===== config.mk =====
export PLATFORM = ihp-sg13g2
export DESIGN_NAME = ov5640_frame_ctrl
export DESIGN_NICKNAME = d
export VERILOG_FILES = /design/src/rtl/ov5640_frame_ctrl.sv
export SDC_FILE = /design/constraint.sdc
export NUM_CORES = 1
export LEC_CHECK = 0
export ABC_CLOCK_PERIOD_IN_PS = 1790
export BUFFER_PORTS_ARGS = -buffer_cell sg13g2_buf_4
export CAP_MARGIN = 0
export CORE_ASPECT_RATIO = 0.5
export CORE_UTILIZATION = 52
export DETAILED_ROUTE_END_ITERATION = 8
export HOLD_SLACK_MARGIN = 0.15
export PLACE_DENSITY = 0.79
export SETUP_SLACK_MARGIN = 0.02
export SLEW_MARGIN = 20
export SYNTH_ARGS = -nofsm -noshare
export SYNTH_HDL_FRONTEND = slang
export SYNTH_SLANG_ARGS = --single-unit

===== constraint.sdc =====
create_clock -name clk -period 1.79 [get_ports clk]
set_input_delay 0.0895 -clock clk [delete_from_list [all_inputs] [get_ports clk]]
set_output_delay 0.0895 -clock clk [all_outputs]
set_load 0.02 [all_outputs]

===== src/rtl/ov5640_frame_ctrl.sv =====
// Frame capture controller for an OV5640 feeding a double-buffered SDRAM frame store.
// Discards settling frames, writes whole frames into one bank and swaps banks on good frames.
module ov5640_frame_ctrl #(
    parameter int SETTLE_FRAMES = 10,
    parameter int FRAME_WORDS   = 786432,
    parameter int ADDR_W        = 20
) (
    input  logic              clk,
    input  logic              rst,
    input  logic              cfg_done,
    input  logic              init_done,
    input  logic              vsync,
    input  logic              pix_valid,
    input  logic              rd_lock,
    output logic              cap_en,
    output logic              sdram_wr_en,
    output logic [ADDR_W:0]   sdram_wr_addr,
    output logic              rd_bank,
    output logic              frame_done,
    output logic              frame_err,
    output logic [7:0]        drop_cnt,
    output logic [7:0]        err_cnt
);

    localparam int SET_W = $clog2(SETTLE_FRAMES + 2);
    // One extra bit so the offset can sit at FRAME_WORDS even when it equals 2^ADDR_W.
    localparam int OFF_W = ADDR_W + 1;
    localparam logic [OFF_W-1:0] FRAME_WORDS_V = OFF_W'(FRAME_WORDS);
    localparam logic [SET_W-1:0] SETTLE_LAST   = SET_W'(SETTLE_FRAMES - 1);

    typedef enum logic [1:0] {
        IDLE    = 2'd0,
        SETTLE  = 2'd1,
        ARM     = 2'd2,
        CAPTURE = 2'd3
    } state_t;

    state_t             state_reg;
    logic               vsync_d_reg;
    logic [SET_W-1:0]   settle_cnt_reg;
    logic [OFF_W-1:0]   offset_reg;
    logic               overrun_reg;
    logic               wr_bank_reg;
    logic               rd_bank_reg;
    logic               cap_en_reg;
    logic               frame_done_reg;
    logic               frame_err_reg;
    logic [7:0]         drop_cnt_reg;
    logic [7:0]         err_cnt_reg;

    logic vs_rise;
    logic run_ok;
    logic word_ok;
    logic frame_good;

    assign vs_rise    = vsync & ~vsync_d_reg;
    assign run_ok     = cfg_done & init_done;
    assign word_ok    = offset_reg < FRAME_WORDS_V;
    assign frame_good = (offset_reg == FRAME_WORDS_V) && !overrun_reg;

    // The write strobe follows pix_valid in the same cycle so no pixel buffering is needed.
    assign sdram_wr_en   = (state_reg == CAPTURE) && pix_valid && word_ok;
    assign sdram_wr_addr = {wr_bank_reg, offset_reg[ADDR_W-1:0]};
    assign cap_en        = cap_en_reg;
    assign rd_bank       = rd_bank_reg;
    assign frame_done    = frame_done_reg;
    assign frame_err     = frame_err_reg;
    assign drop_cnt      = drop_cnt_reg;
    assign err_cnt       = err_cnt_reg;

    always_ff @(posedge clk or posedge rst) begin
        if (rst) begin
            state_reg      <= IDLE;
            vsync_d_reg    <= 1'b0;
            settle_cnt_reg <= '0;
            offset_reg     <= '0;
            overrun_reg    <= 1'b0;
            wr_bank_reg    <= 1'b0;
            rd_bank_reg    <= 1'b0;
            cap_en_reg     <= 1'b0;
            frame_done_reg <= 1'b0;
            frame_err_reg  <= 1'b0;
            drop_cnt_reg   <= '0;
            err_cnt_reg    <= '0;
        end else begin
            vsync_d_reg    <= vsync;
            frame_done_reg <= 1'b0;
            frame_err_reg  <= 1'b0;
            // Losing camera or SDRAM readiness abandons the partial frame silently.
            if (state_reg != IDLE && !run_ok) begin
                state_reg  <= IDLE;
                cap_en_reg <= 1'b0;
            end else begin
                case (state_reg)
                    IDLE: begin
                        if (run_ok) begin
                            state_reg      <= SETTLE;
                            settle_cnt_reg <= '0;
                        end
                    end
                    SETTLE: begin
                        if (SETTLE_FRAMES == 0) begin
                            state_reg <= ARM;
                        end else if (vs_rise) begin
                            if (settle_cnt_reg == SETTLE_LAST)
                                state_reg <= ARM;
                            else
                                settle_cnt_reg <= settle_cnt_reg + 1'b1;
                        end
                    end
                    ARM: begin
                        if (vs_rise) begin
                            state_reg   <= CAPTURE;
                            offset_reg  <= '0;
                            overrun_reg <= 1'b0;
                            cap_en_reg  <= 1'b1;
                        end
                    end
                    CAPTURE: begin
                        if (vs_rise) begin
                            if (frame_good && !rd_lock) begin
                                rd_bank_reg    <= wr_bank_reg;
                                wr_bank_reg    <= ~wr_bank_reg;
                                frame_done_reg <= 1'b1;
                            end else if (frame_good) begin
                                if (drop_cnt_reg != 8'hFF)
                                    drop_cnt_reg <= drop_cnt_reg + 1'b1;
                            end else begin
                                frame_err_reg <= 1'b1;
                                if (err_cnt_reg != 8'hFF)
                                    err_cnt_reg <= err_cnt_reg + 1'b1;
                            end
                            offset_reg  <= '0;
                            overrun_reg <= 1'b0;
                        end else if (pix_valid) begin
                            if (word_ok)
                                offset_reg <= offset_reg + 1'b1;
                            else
                                overrun_reg <= 1'b1;
                        end
                    end
                    default: state_reg <= IDLE;
                endcase
            end
        end
    end

endmodule


==> results of run 1 <==
## metal layers
metal	wire length, µm	up-vias	share of wire
Metal1	-	1147	-
Metal2	4840	1016	0.55
Metal3	3550	76	0.41
Metal4	363	0	0.041
Metal5	0	-	0
## logic make-up (layout without fill, tap and decap cells)
group / Yosys count / count (layout) / synth area share
muxes: 4 / 4 / 0.0154
buffers and inverters: 41 / 103 / 0.0574
and+or+nand+nor: 117 / 117 / 0.235
DFF: 50 / 50 / 0.520
AOI/OAI and AO/OA: 62 / 62 / 0.129
xor gates and xnor gates: 14 / 14 / 0.0432
## path summary, 6_finish.rpt
kind,depth (start not counted),slack [ns],startpoint,endpoint
max,8,0.29,init_done,drop_cnt[3]
min,2,0.19,rst,err_cnt[1]
max reg2reg,6,0.34,offset_reg[1],drop_cnt[3]
min reg2reg,2,0.29,overrun_reg,overrun_reg
max in group asynchronous,4,1.08,rst,drop_cnt[0]
min in group clk,2,0.29,overrun_reg,overrun_reg
## critical path: stages
cell                  delay (ns)
sg13g2_dlygate4sd3_1        0.35
sg13g2_buf_4                0.10
sg13g2_nand3_1              0.22
sg13g2_or4_1                0.25
sg13g2_nor3_2               0.14
sg13g2_buf_1                0.18
sg13g2_nand4_1              0.16
sg13g2_xnor2_1              0.12
## synthesized netlist by cell type, types with 3 or more instances
master and number:
sg13g2_a21o_1 11, sg13g2_a21oi_1 15, sg13g2_a22oi_1 3, sg13g2_and2_1 5
sg13g2_and3_1 3, sg13g2_buf_1 26, sg13g2_dfrbpq_1 50, sg13g2_inv_1 15
sg13g2_mux2_1 4, sg13g2_nand2_1 23, sg13g2_nand2b_1 8, sg13g2_nand3_1 15
sg13g2_nand3b_1 3, sg13g2_nand4_1 14, sg13g2_nor2_1 17, sg13g2_nor2b_1 5
sg13g2_nor3_1 9, sg13g2_nor4_1 6, sg13g2_o21ai_1 33, sg13g2_xnor2_1 9
sg13g2_xor2_1 5
## power by group through the flow
| stage | registers, W | clock network (W) | logic [W] |
|---|---|---|---|
| floorplan | 0.00151 | 0 | 0.0000190 |
| global placement | 0.00151 | 0 | 0.0000366 |
| detailed placement | 0.00151 | 0 | 0.0000384 |
| CTS | 0.00149 | 0.000448 | 0.0000453 |
| global route | 0.00149 | 0.000491 | 0.0000499 |
| finish | 0.00149 | 0.000438 | 0.0000450 |
## layout make-up
class | count | share of cell area
clock buffers | 9 | 0.0233
clock inverters | 6 | 0.00582
multi-input cells | 197 | 0.354
inverters | 15 | 0.0145
flip-flops and latches | 50 | 0.436
repair buffers | 73 | 0.166
## cell usage in the layout, fill, tap and decap left out, drive strengths merged, types with 4 or more instances in the layout
| cell type | count |
|---|---|
| dlygate4sd3 | 6 |
| nand4 | 14 |
| nand2b | 8 |
| nand3 | 15 |
| mux2 | 4 |
| inv | 21 |
| o21ai | 33 |
| nor3 | 11 |
| and2 | 5 |
| buf | 76 |
| nor2 | 17 |
| xor2 | 5 |
| nand2 | 23 |
| dfrbpq | 50 |
| xnor2 | 9 |
| a21oi | 15 |
| nor2b | 5 |
| a21o | 11 |
| nor4 | 8 |
## per-stage QoR
stage          cells  utilization
6_report         350        0.653
5_1_grt          350        0.653
4_1_cts          350        0.653
3_5_place_dp     329        0.622
3_3_place_gp     329        0.622
2_1_floorplan    288            -
==> results_tabular.tex, run 1 <==
\begin{tabular}{lr}
\hline
Metric & Value \\
\hline
\multicolumn{2}{l}{\textbf{Outcome}} \\
Run status & finished clean \\
\multicolumn{2}{l}{\textbf{Route}} \\
Wirelength per Cell & 25.0 µm \\
Post-route ant nets & 0 \\
TritonRoute pass-1 iters & 4 \\
Via count & 2239 \\
Drt drc & 0 \\
Vias per cell & 6.40 \\
Post-detailed-routing wire length & 8.75 mm \\
Drt first-iter violations & 146 \\
\multicolumn{2}{l}{\textbf{Floorplan}} \\
Tap cells & 0 \\
Horiz. Die Dim & 170 µm \\
Count of boundary I/O pins & 49 \\
Die outline height & 102 µm \\
Starting Density & 0.547 \\
Count of standard-cell rows & 17 \\
Die Outline Area & 0.0173 mm² \\
Core region area & 0.00861 mm² \\
\multicolumn{2}{l}{\textbf{Clock tree}} \\
Insertion delay of the later-clocked pin in the worst-skew pair & 0.23 ns \\
Hold bufs inserted after CTS & 6 \\
Count of buffers added by post-CTS timing repair for setup & 0 \\
Post\_cts resized & 0 \\
Clock root buffer master & sg13g2\_buf\_4 \\
Number of buffers on the longest clock path & 2 \\
CTS tree & done \\
Number of buffers created by CTS & 9 \\
Sinks on the clock net & 50 \\
H-tree level count & 3 \\
Post-CTS clock slew at the launch and capture registers of the worst setup and hold paths & 0.05 ns \\
\multicolumn{2}{l}{\textbf{Worst setup path}} \\
Sort of element at the end of the critical path & flop \\
Kind of launch point of the worst setup path & input pin \\
Maximum fanout encountered on the critical timing path & 7 \\
Arrival time of the worst setup path & 1.61 ns \\
CP Class & input pin to flop \\
CP required & 1.90 ns \\
\multicolumn{2}{l}{\textbf{Synth}} \\
Biggest area contributors in the synthesized netlist & sg13g2\_dfrbpq\_1 52\%, sg13g2\_o21ai\_1 6.4\%, sg13g2\_buf\_1 4.0\% \\
Number of synthesized register bits & 50 \\
Post-Syn Area per Cell & 16.3 µm² \\
Mapped Nets & 295 \\
YS warnings & 1 \\
Synth cell types & 26 \\
Number of instances in the synthesized netlist & 288 \\
Cell accounting for the most synthesized area & sg13g2\_dfrbpq\_1 \\
Post-synth top flop & sg13g2\_dfrbpq\_1 \\
Share of the synthesized area in the top cell type & 0.520 \\
Cell Area, Synth & 0.00471 mm² \\
Sequential element share of the synthesized area & 0.520 \\
\multicolumn{2}{l}{\textbf{Global route}} \\
Total grt overflow & 0 \\
Global-route wire length before repair & 14.3 mm \\
Metal3 usage in global routing & 0.0999 \\
Antenna violations before repair & 0 \\
Number of global-route vias before repair & 2176 \\
All-layer global routing usage & 0.0710 \\
Largest net degree at the start of global routing & 9 \\
Metal4 usage & 0.00131 \\
Metal2 track demand over resource & 0.194 \\
Busiest layer in global routing & Metal2 \\
\multicolumn{2}{l}{\textbf{Placed design}} \\
DPL Wire Length & 6.92 mm \\
Setup slack after placement & 0.358 ns \\
Port Buf Inserts & 48 \\
Post-DP Area & 0.00535 mm² \\
GP Congestion & 0.459 \\
\multicolumn{2}{l}{\textbf{Final layout}} \\
Synth-to-Final Area Change & 19.3\% \\
Final net count & 353 \\
Total area of multi-input combinational cells & 0.00199 mm² \\
Number of filler cells placed in the layout & 415 \\
Post-route standard cell area excluding fillers & 0.00562 mm² \\
Flip-flop and latch area & 0.00245 mm² \\
Final antenna diode count & 0 \\
Fraction of final layout cells sized beyond drive strength 1 & 0.174 \\
Max FFs per register & 21 \\
\multicolumn{2}{l}{\textbf{STA}} \\
Final clock period utilization by the worst path & 0.839 \\
Fin Hold WS & 0.186 ns \\
Slew Limit Fails & 0 \\
Max-fanout violation count & 0 \\
Clock period minus final worst setup slack & 1.50 ns \\
Least-Margin Pin Slew & 0.374 ns \\
Setup TNS & 0 ns \\
Worst setup skew after layout & 0.00565 ns \\
Number of endpoints with negative hold slack in the final report & 0 \\
Final setup violation count & 0 \\
RSZ-0062 raised after global routing & false \\
Worst rel slew slack & 0.851 \\
Maximum achievable frequency & 0.666 GHz \\
Final worst slack & 0.289 ns \\
\multicolumn{2}{l}{\textbf{Power}} \\
Max VDD drop & 0.00346 V \\
Portion of total power attributed to combinational logic & 0.023 \\
Power per cell area & 351 mW/mm² \\
Share of power burned in registers & 0.755 \\
Leakage power total & 223 nW \\
Net switching power & 0.000271 W \\
Internal power & 0.00170 W \\
Overall Power & 0.00197 W \\
Net switching share of the total power & 0.138 \\
Clock network fraction of total power & 0.222 \\
\multicolumn{2}{l}{\textbf{Flow run}} \\
Number of maximum-capacitance constraint violations & 0 \\
\multicolumn{2}{l}{\textbf{Min path}} \\
Hold WC Path Type & input pin to async pin \\
\hline
\end{tabular}
Note: power is estimated with default switching activity, not from simulation.
==> run 2, diff against run 1 <==
--- a/config.mk
+++ b/config.mk
@@ -5,7 +5,7 @@
 export SDC_FILE = /design/constraint.sdc
 export NUM_CORES = 1
 export LEC_CHECK = 0
-export ABC_CLOCK_PERIOD_IN_PS = 1790
+export ABC_CLOCK_PERIOD_IN_PS = 1400
 export BUFFER_PORTS_ARGS = -buffer_cell sg13g2_buf_4
 export CAP_MARGIN = 0
 export CORE_ASPECT_RATIO = 0.5
==> constraint.sdc (replaced) <==
create_clock -name clk -period 1.4 [get_ports clk]
set_input_delay 0.07 -clock clk [delete_from_list [all_inputs] [get_ports clk]]
set_output_delay 0.07 -clock clk [all_outputs]
set_load 0.02 [all_outputs]
==> results_tabular.tex, run 2 (synthesis results as in run 1) <==
\begin{tabular}{lr}
\hline
Metric & Value \\
\hline
\multicolumn{2}{l}{\textbf{STA}} \\
Fin Hold WS & 0.160 ns \\
Least-Margin Pin Slew & 0.311 ns \\
RSZ-0062 raised after global routing & true \\
Worst setup skew after layout & 0.00461 ns \\
Final setup violation count & 0 \\
Final clock period utilization by the worst path & 0.948 \\
Clock period minus final worst setup slack & 1.33 ns \\
Maximum achievable frequency & 0.753 GHz \\
Worst rel slew slack & 0.876 \\
Setup TNS & 0 ns \\
Number of endpoints with negative hold slack in the final report & 0 \\
Max-fanout violation count & 0 \\
Slew Limit Fails & 0 \\
\multicolumn{2}{l}{\textbf{Worst setup path}} \\
Reg-to-reg setup timing slack & 0.09 ns \\
Critical-path cell list & dlygate4sd3\_1 -> buf\_4 -> nand3\_1 -> buf\_1 -> nor2\_1 -> o21ai\_1 -> nor4\_1 -> xor2\_1 \\
Reg-to-Reg Start & offset\_reg[10] \\
Crit path max-delay cell type & sg13g2\_dlygate4sd3\_1 \\
CP required & 1.51 ns \\
Kind of launch point of the worst setup path & input pin \\
Sort of element at the end of the critical path & flop \\
Number of cells traversed by the worst register-to-register path & 6 \\
CP Class & input pin to flop \\
Arrival time of the worst setup path & 1.44 ns \\
Critical R2R Capture & drop\_cnt[5] \\
CP peak stage delay & 0.36 ns \\
Number of buffers and inverters on the critical path & 3 \\
Top Family by Delay on Critical Path & buffers and inverters \\
Maximum fanout encountered on the critical timing path & 6 \\
\multicolumn{2}{l}{\textbf{Power}} \\
Power per cell area & 431 mW/mm² \\
Internal power & 0.00217 W \\
Leakage power total & 212 nW \\
Share of power burned in registers & 0.752 \\
Net switching share of the total power & 0.139 \\
Net switching power & 0.000352 W \\
Clock network fraction of total power & 0.223 \\
Max VDD drop & 0.00482 V \\
Portion of total power attributed to combinational logic & 0.024 \\
\multicolumn{2}{l}{\textbf{Final layout}} \\
Post-route standard cell area excluding fillers & 0.00586 mm² \\
Max FFs per register & 21 \\
Final antenna diode count & 0 \\
Top library cells by usage in the layout, fill and taps aside & 57 x sg13g2\_buf\_4, 50 x sg13g2\_dfrbpq\_1, 35 x sg13g2\_buf\_1 \\
Fraction of final layout cells sized beyond drive strength 1 & 0.195 \\
Most frequent standard cell in the layout excluding fill and tap cells & sg13g2\_buf\_4 \\
Synth-to-Final Area Change & 24.4\% \\
Final cell count without fillers & 374 \\
Final net count & 377 \\
\multicolumn{2}{l}{\textbf{Clock tree}} \\
H-tree level count & 3 \\
Number of buffers created by CTS & 9 \\
CTS tree & done \\
Post-CTS clock slew at the launch and capture registers of the worst setup and hold paths & 0.05 ns \\
Insertion delay of the later-clocked pin in the worst-skew pair & 0.23 ns \\
Number of buffers on the longest clock path & 2 \\
Sinks on the clock net & 50 \\
Clock root buffer master & sg13g2\_buf\_4 \\
\multicolumn{2}{l}{\textbf{Route}} \\
Drt drc & 0 \\
Drt first-iter violations & 191 \\
Vias per cell & 6.47 \\
Wire length on Metal4 & 595 µm \\
Wire length on Metal3 & 3.71 mm \\
Post-detailed-routing wire length & 9.31 mm \\
Wirelength per Cell & 24.9 µm \\
Post-route ant nets & 0 \\
TritonRoute pass-1 iters & 4 \\
Length of routed wiring on Metal2 & 5.00 mm \\
Via count & 2420 \\
\multicolumn{2}{l}{\textbf{Floorplan}} \\
Horiz. Die Dim & 170 µm \\
Die outline height & 102 µm \\
Tap cells & 0 \\
Count of boundary I/O pins & 49 \\
Die Outline Area & 0.0173 mm² \\
Core region area & 0.00861 mm² \\
Starting Density & 0.547 \\
Count of standard-cell rows & 17 \\
\multicolumn{2}{l}{\textbf{Global route}} \\
Number of global-route vias before repair & 2256 \\
Antenna violations before repair & 0 \\
Largest net degree at the start of global routing & 9 \\
Total grt overflow & 0 \\
All-layer global routing usage & 0.0744 \\
Global-route wire length before repair & 14.8 mm \\
\multicolumn{2}{l}{\textbf{Min path}} \\
Hold WC Path Type & input pin to flop \\
Terminating pin of the worst hold path & overrun\_reg \\
Hold Startpoint & pix\_valid \\
Cells on Worst Hold Path & 4 \\
\multicolumn{2}{l}{\textbf{Placed design}} \\
Port Buf Inserts & 48 \\
DPL Wire Length & 7.17 mm \\
GP Congestion & 0.461 \\
Post-DP Area & 0.00551 mm² \\
Placed cells & 346 \\
\multicolumn{2}{l}{\textbf{Flow run}} \\
Number of maximum-capacitance constraint violations & 0 \\
\multicolumn{2}{l}{\textbf{Outcome}} \\
Run status & finished clean \\
\hline
\end{tabular}
-- run 2: worst max-delay path by stage --
| stage | slack (ns) | depth (start not counted) | to | from |
|---|---|---|---|---|
| after floorplan | 0.07 | 5 | rd_bank | offset_reg[13] |
| after global placement | 0.1 | 6 | err_cnt[6] | offset_reg[12] |
| after detailed placement | -0.03 | 6 | err_cnt[6] | offset_reg[7] |
| after CTS | 0.04 | 7 | err_cnt[6] | vsync |
| after global routing | -0.02 | 7 | offset_reg[15] | offset_reg[5] |
| final | 0.07 | 8 | err_cnt[5] | init_done |
-- run 2: timing repair --
action,4_1_cts,5_1_grt
hold buffers,5,0
hold endpoints to repair,7,0
setup endpoints to repair,4,16
gates resized for setup,0,6
setup buffers,3,5
pin swaps,2,4
-- run 2: layer usage --
metal   track usage  share of wire
Metal5            0              0
Metal4      0.00367          0.064
Metal3       0.0995           0.40
Metal2        0.207           0.54
-- run 2: per-stage QoR --
step	util	setup WS [ns]	power (W)
CTS	0.672	0.0383	0.00254
detailed placement	0.641	-0.0252	0.00198
global route	0.681	-0.0221	0.00259
floorplan	-	0.0663	0.00195
finish	0.681	0.0728	0.00253
global placement	0.641	0.0971	0.00198
-- run 2: cell type report --
cell class                 count  area (µm²)
multi-input combinational    197        2020
clock inverter                 6        32.7
timing repair buffer          97        1140
sequential                    50        2450
clock buffer                   9         131
fill                         401        2750
inverter                      15        81.6
-- run 2: worst register-to-register path, delay by kind of cell (launching register included) --
family	cells	stage delay (ns)
simple gates	4	0.69
flops	1	0.23
mux	1	0.15
buf+inv	1	0.13
-- run 2: power groups by stage --
stage	logic, W	registers (W)	clock network, W
after floorplan	0.0000243	0.00193	0
after global placement	0.0000515	0.00193	0
after detailed placement	0.0000535	0.00193	0
after CTS	0.0000608	0.00190	0.000575
after global routing	0.0000672	0.00190	0.000629
final	0.0000610	0.00190	0.000564
==> run 3, diff against run 2 <==
--- a/config.mk
+++ b/config.mk
@@ -5,7 +5,7 @@
 export SDC_FILE = /design/constraint.sdc
 export NUM_CORES = 1
 export LEC_CHECK = 0
-export ABC_CLOCK_PERIOD_IN_PS = 1400
+export ABC_CLOCK_PERIOD_IN_PS = 1500
 export BUFFER_PORTS_ARGS = -buffer_cell sg13g2_buf_4
 export CAP_MARGIN = 0
 export CORE_ASPECT_RATIO = 0.5
==> constraint.sdc (replaced) <==
create_clock -name clk -period 1.5 [get_ports clk]
set_input_delay 0.075 -clock clk [delete_from_list [all_inputs] [get_ports clk]]
set_output_delay 0.075 -clock clk [all_outputs]
set_load 0.02 [all_outputs]
==> results_tabular.tex, run 3 (synthesis results as in run 1) <==
\begin{tabular}{lr}
\hline
Metric & Value \\
\hline
\multicolumn{2}{l}{\textbf{Final layout}} \\
Final net count & 366 \\
Synth-to-Final Area Change & 21.9\% \\
Top library cells by usage in the layout, fill and taps aside & 57 x sg13g2\_buf\_4, 50 x sg13g2\_dfrbpq\_1, 33 x sg13g2\_o21ai\_1 \\
Final antenna diode count & 0 \\
Fraction of final layout cells sized beyond drive strength 1 & 0.179 \\
Number of filler cells placed in the layout & 426 \\
Max FFs per register & 21 \\
Most frequent standard cell in the layout excluding fill and tap cells & sg13g2\_buf\_4 \\
Final cell count without fillers & 363 \\
\multicolumn{2}{l}{\textbf{Min path}} \\
Hold WC Path Type & flop to flop \\
\multicolumn{2}{l}{\textbf{Flow run}} \\
Number of maximum-capacitance constraint violations & 0 \\
\multicolumn{2}{l}{\textbf{Floorplan}} \\
Starting Density & 0.547 \\
Tap cells & 0 \\
Die outline height & 102 µm \\
Die Outline Area & 0.0173 mm² \\
Count of boundary I/O pins & 49 \\
Core region area & 0.00861 mm² \\
Horiz. Die Dim & 170 µm \\
Count of standard-cell rows & 17 \\
\multicolumn{2}{l}{\textbf{Global route}} \\
All-layer global routing usage & 0.0727 \\
Antenna violations before repair & 0 \\
Metal2 track demand over resource & 0.195 \\
Metal4 usage & 0 \\
Total grt overflow & 0 \\
Number of global-route vias before repair & 2226 \\
Metal3 usage in global routing & 0.106 \\
Largest net degree at the start of global routing & 9 \\
Global-route wire length before repair & 14.7 mm \\
Busiest layer in global routing & Metal2 \\
\multicolumn{2}{l}{\textbf{Placed design}} \\
Placed cells & 339 \\
Port Buf Inserts & 48 \\
DPL Wire Length & 6.84 mm \\
GP Congestion & 0.462 \\
\multicolumn{2}{l}{\textbf{Route}} \\
Wirelength per Cell & 24.4 µm \\
Via count & 2259 \\
Drt first-iter violations & 164 \\
Vias per cell & 6.22 \\
Post-route ant nets & 0 \\
Drt drc & 0 \\
Post-detailed-routing wire length & 8.87 mm \\
TritonRoute pass-1 iters & 4 \\
\multicolumn{2}{l}{\textbf{Worst setup path}} \\
Sort of element at the end of the critical path & flop \\
CP required & 1.63 ns \\
Arrival time of the worst setup path & 1.54 ns \\
Maximum fanout encountered on the critical timing path & 7 \\
Kind of launch point of the worst setup path & flop \\
CP Class & flop to flop \\
\multicolumn{2}{l}{\textbf{Clock tree}} \\
H-tree level count & 3 \\
CTS tree & done \\
Number of buffers on the longest clock path & 2 \\
Sinks on the clock net & 50 \\
Insertion delay of the later-clocked pin in the worst-skew pair & 0.24 ns \\
Number of buffers created by CTS & 9 \\
Post-CTS clock slew at the launch and capture registers of the worst setup and hold paths & 0.05 ns \\
Clock root buffer master & sg13g2\_buf\_4 \\
\multicolumn{2}{l}{\textbf{Power}} \\
Power per cell area & 411 mW/mm² \\
Leakage power total & 216 nW \\
Max VDD drop & 0.00334 V \\
\multicolumn{2}{l}{\textbf{STA}} \\
RSZ-0062 raised after global routing & true \\
Least-Margin Pin Slew & 0.359 ns \\
Number of endpoints with negative hold slack in the final report & 0 \\
Final setup violation count & 0 \\
Setup TNS & 0 ns \\
Worst setup skew after layout & 0.00604 ns \\
Final clock period utilization by the worst path & 0.945 \\
Slew Limit Fails & 0 \\
Worst rel slew slack & 0.857 \\
Clock period minus final worst setup slack & 1.42 ns \\
Max-fanout violation count & 0 \\
Maximum achievable frequency & 0.705 GHz \\
\multicolumn{2}{l}{\textbf{Outcome}} \\
Run status & finished clean \\
\hline
\end{tabular}
-- run 3: cell types whose count changed in the layout (fill, tap and decap cells not counted) --
cell                  delta
sg13g2_buf_8             -1
sg13g2_dlygate4sd3_1     +2
sg13g2_buf_1             -8
sg13g2_nor4_2            -3
sg13g2_nor4_1            +3
sg13g2_buf_2             -4
-- run 3: final cells by class --
type | instances | area (µm²) | share of cell area
clock inverter | 6 | 32.7 | 0.00569
inverter | 15 | 81.6 | 0.0142
multi-input combinational | 197 | 1990 | 0.346
clock buffer | 9 | 131 | 0.0228
timing repair buffer | 86 | 1060 | 0.184
sequential | 50 | 2450 | 0.427
-- run 3: report_power, final --
group | internal, W | total (W) | switching [W]
clock | 0.000233 | 0.000531 | 0.000297
sequential | 0.00177 | 0.00177 | 0.00000322
combinational | 0.0000266 | 0.0000572 | 0.0000306
total | 0.00203 | 0.00236 | 0.000331
-- run 3: critical path, stage by stage, from the launching register on --
cell             delay (ns)
sg13g2_dfrbpq_1        0.24
sg13g2_nor4_1          0.21
sg13g2_nand2_1         0.18
sg13g2_nor4_2          0.24
sg13g2_buf_1           0.19
sg13g2_nor4_1          0.11
sg13g2_mux2_1          0.14
-- run 3: worst paths after layout --
check / from / end / slack [ns] / cells past startpoint
max in group asynchronous: rst / offset_reg[11] / 0.56 / 5
worst min-delay path: overrun_reg / overrun_reg / 0.30 / 2
min in group asynchronous: rst / offset_reg[0] / 0.53 / 3
worst min register to register: overrun_reg / overrun_reg / 0.30 / 2
worst max register to register: offset_reg[5] / err_cnt[6] / 0.08 / 6
worst max-delay path: offset_reg[5] / err_cnt[6] / 0.08 / 6
-- run 3: per-layer routing --
layer	up-vias	routed length, µm
Metal1	1179	-
Metal2	1007	4820
Metal3	73	3650
Metal4	0	398
Metal5	-	0
-- run 3: repair_timing --
action | in CTS | in global routing
hold buffers | 7 | 0
setup buffers | 0 | 2
endpoints found under the setup margin | 0 | 5
hold endpoints to repair | 9 | 0
gates resized for setup | 0 | 0
-- run 3: stage by stage --
stage / total power [W] / util / hold WS (ns) / instance area [µm²] / worst slack [ns]
floorplan: 0.00182 / - / 0.107 / 4710 / 0.166
global placement: 0.00184 / 0.631 / 0.179 / 5430 / 0.154
finish: 0.00236 / 0.667 / 0.298 / 5740 / 0.0818
detailed placement: 0.00185 / 0.631 / 0.179 / 5430 / 0.0937
CTS: 0.00237 / 0.664 / 0.288 / 5710 / 0.0753
global route: 0.00243 / 0.667 / 0.295 / 5740 / 0.0102
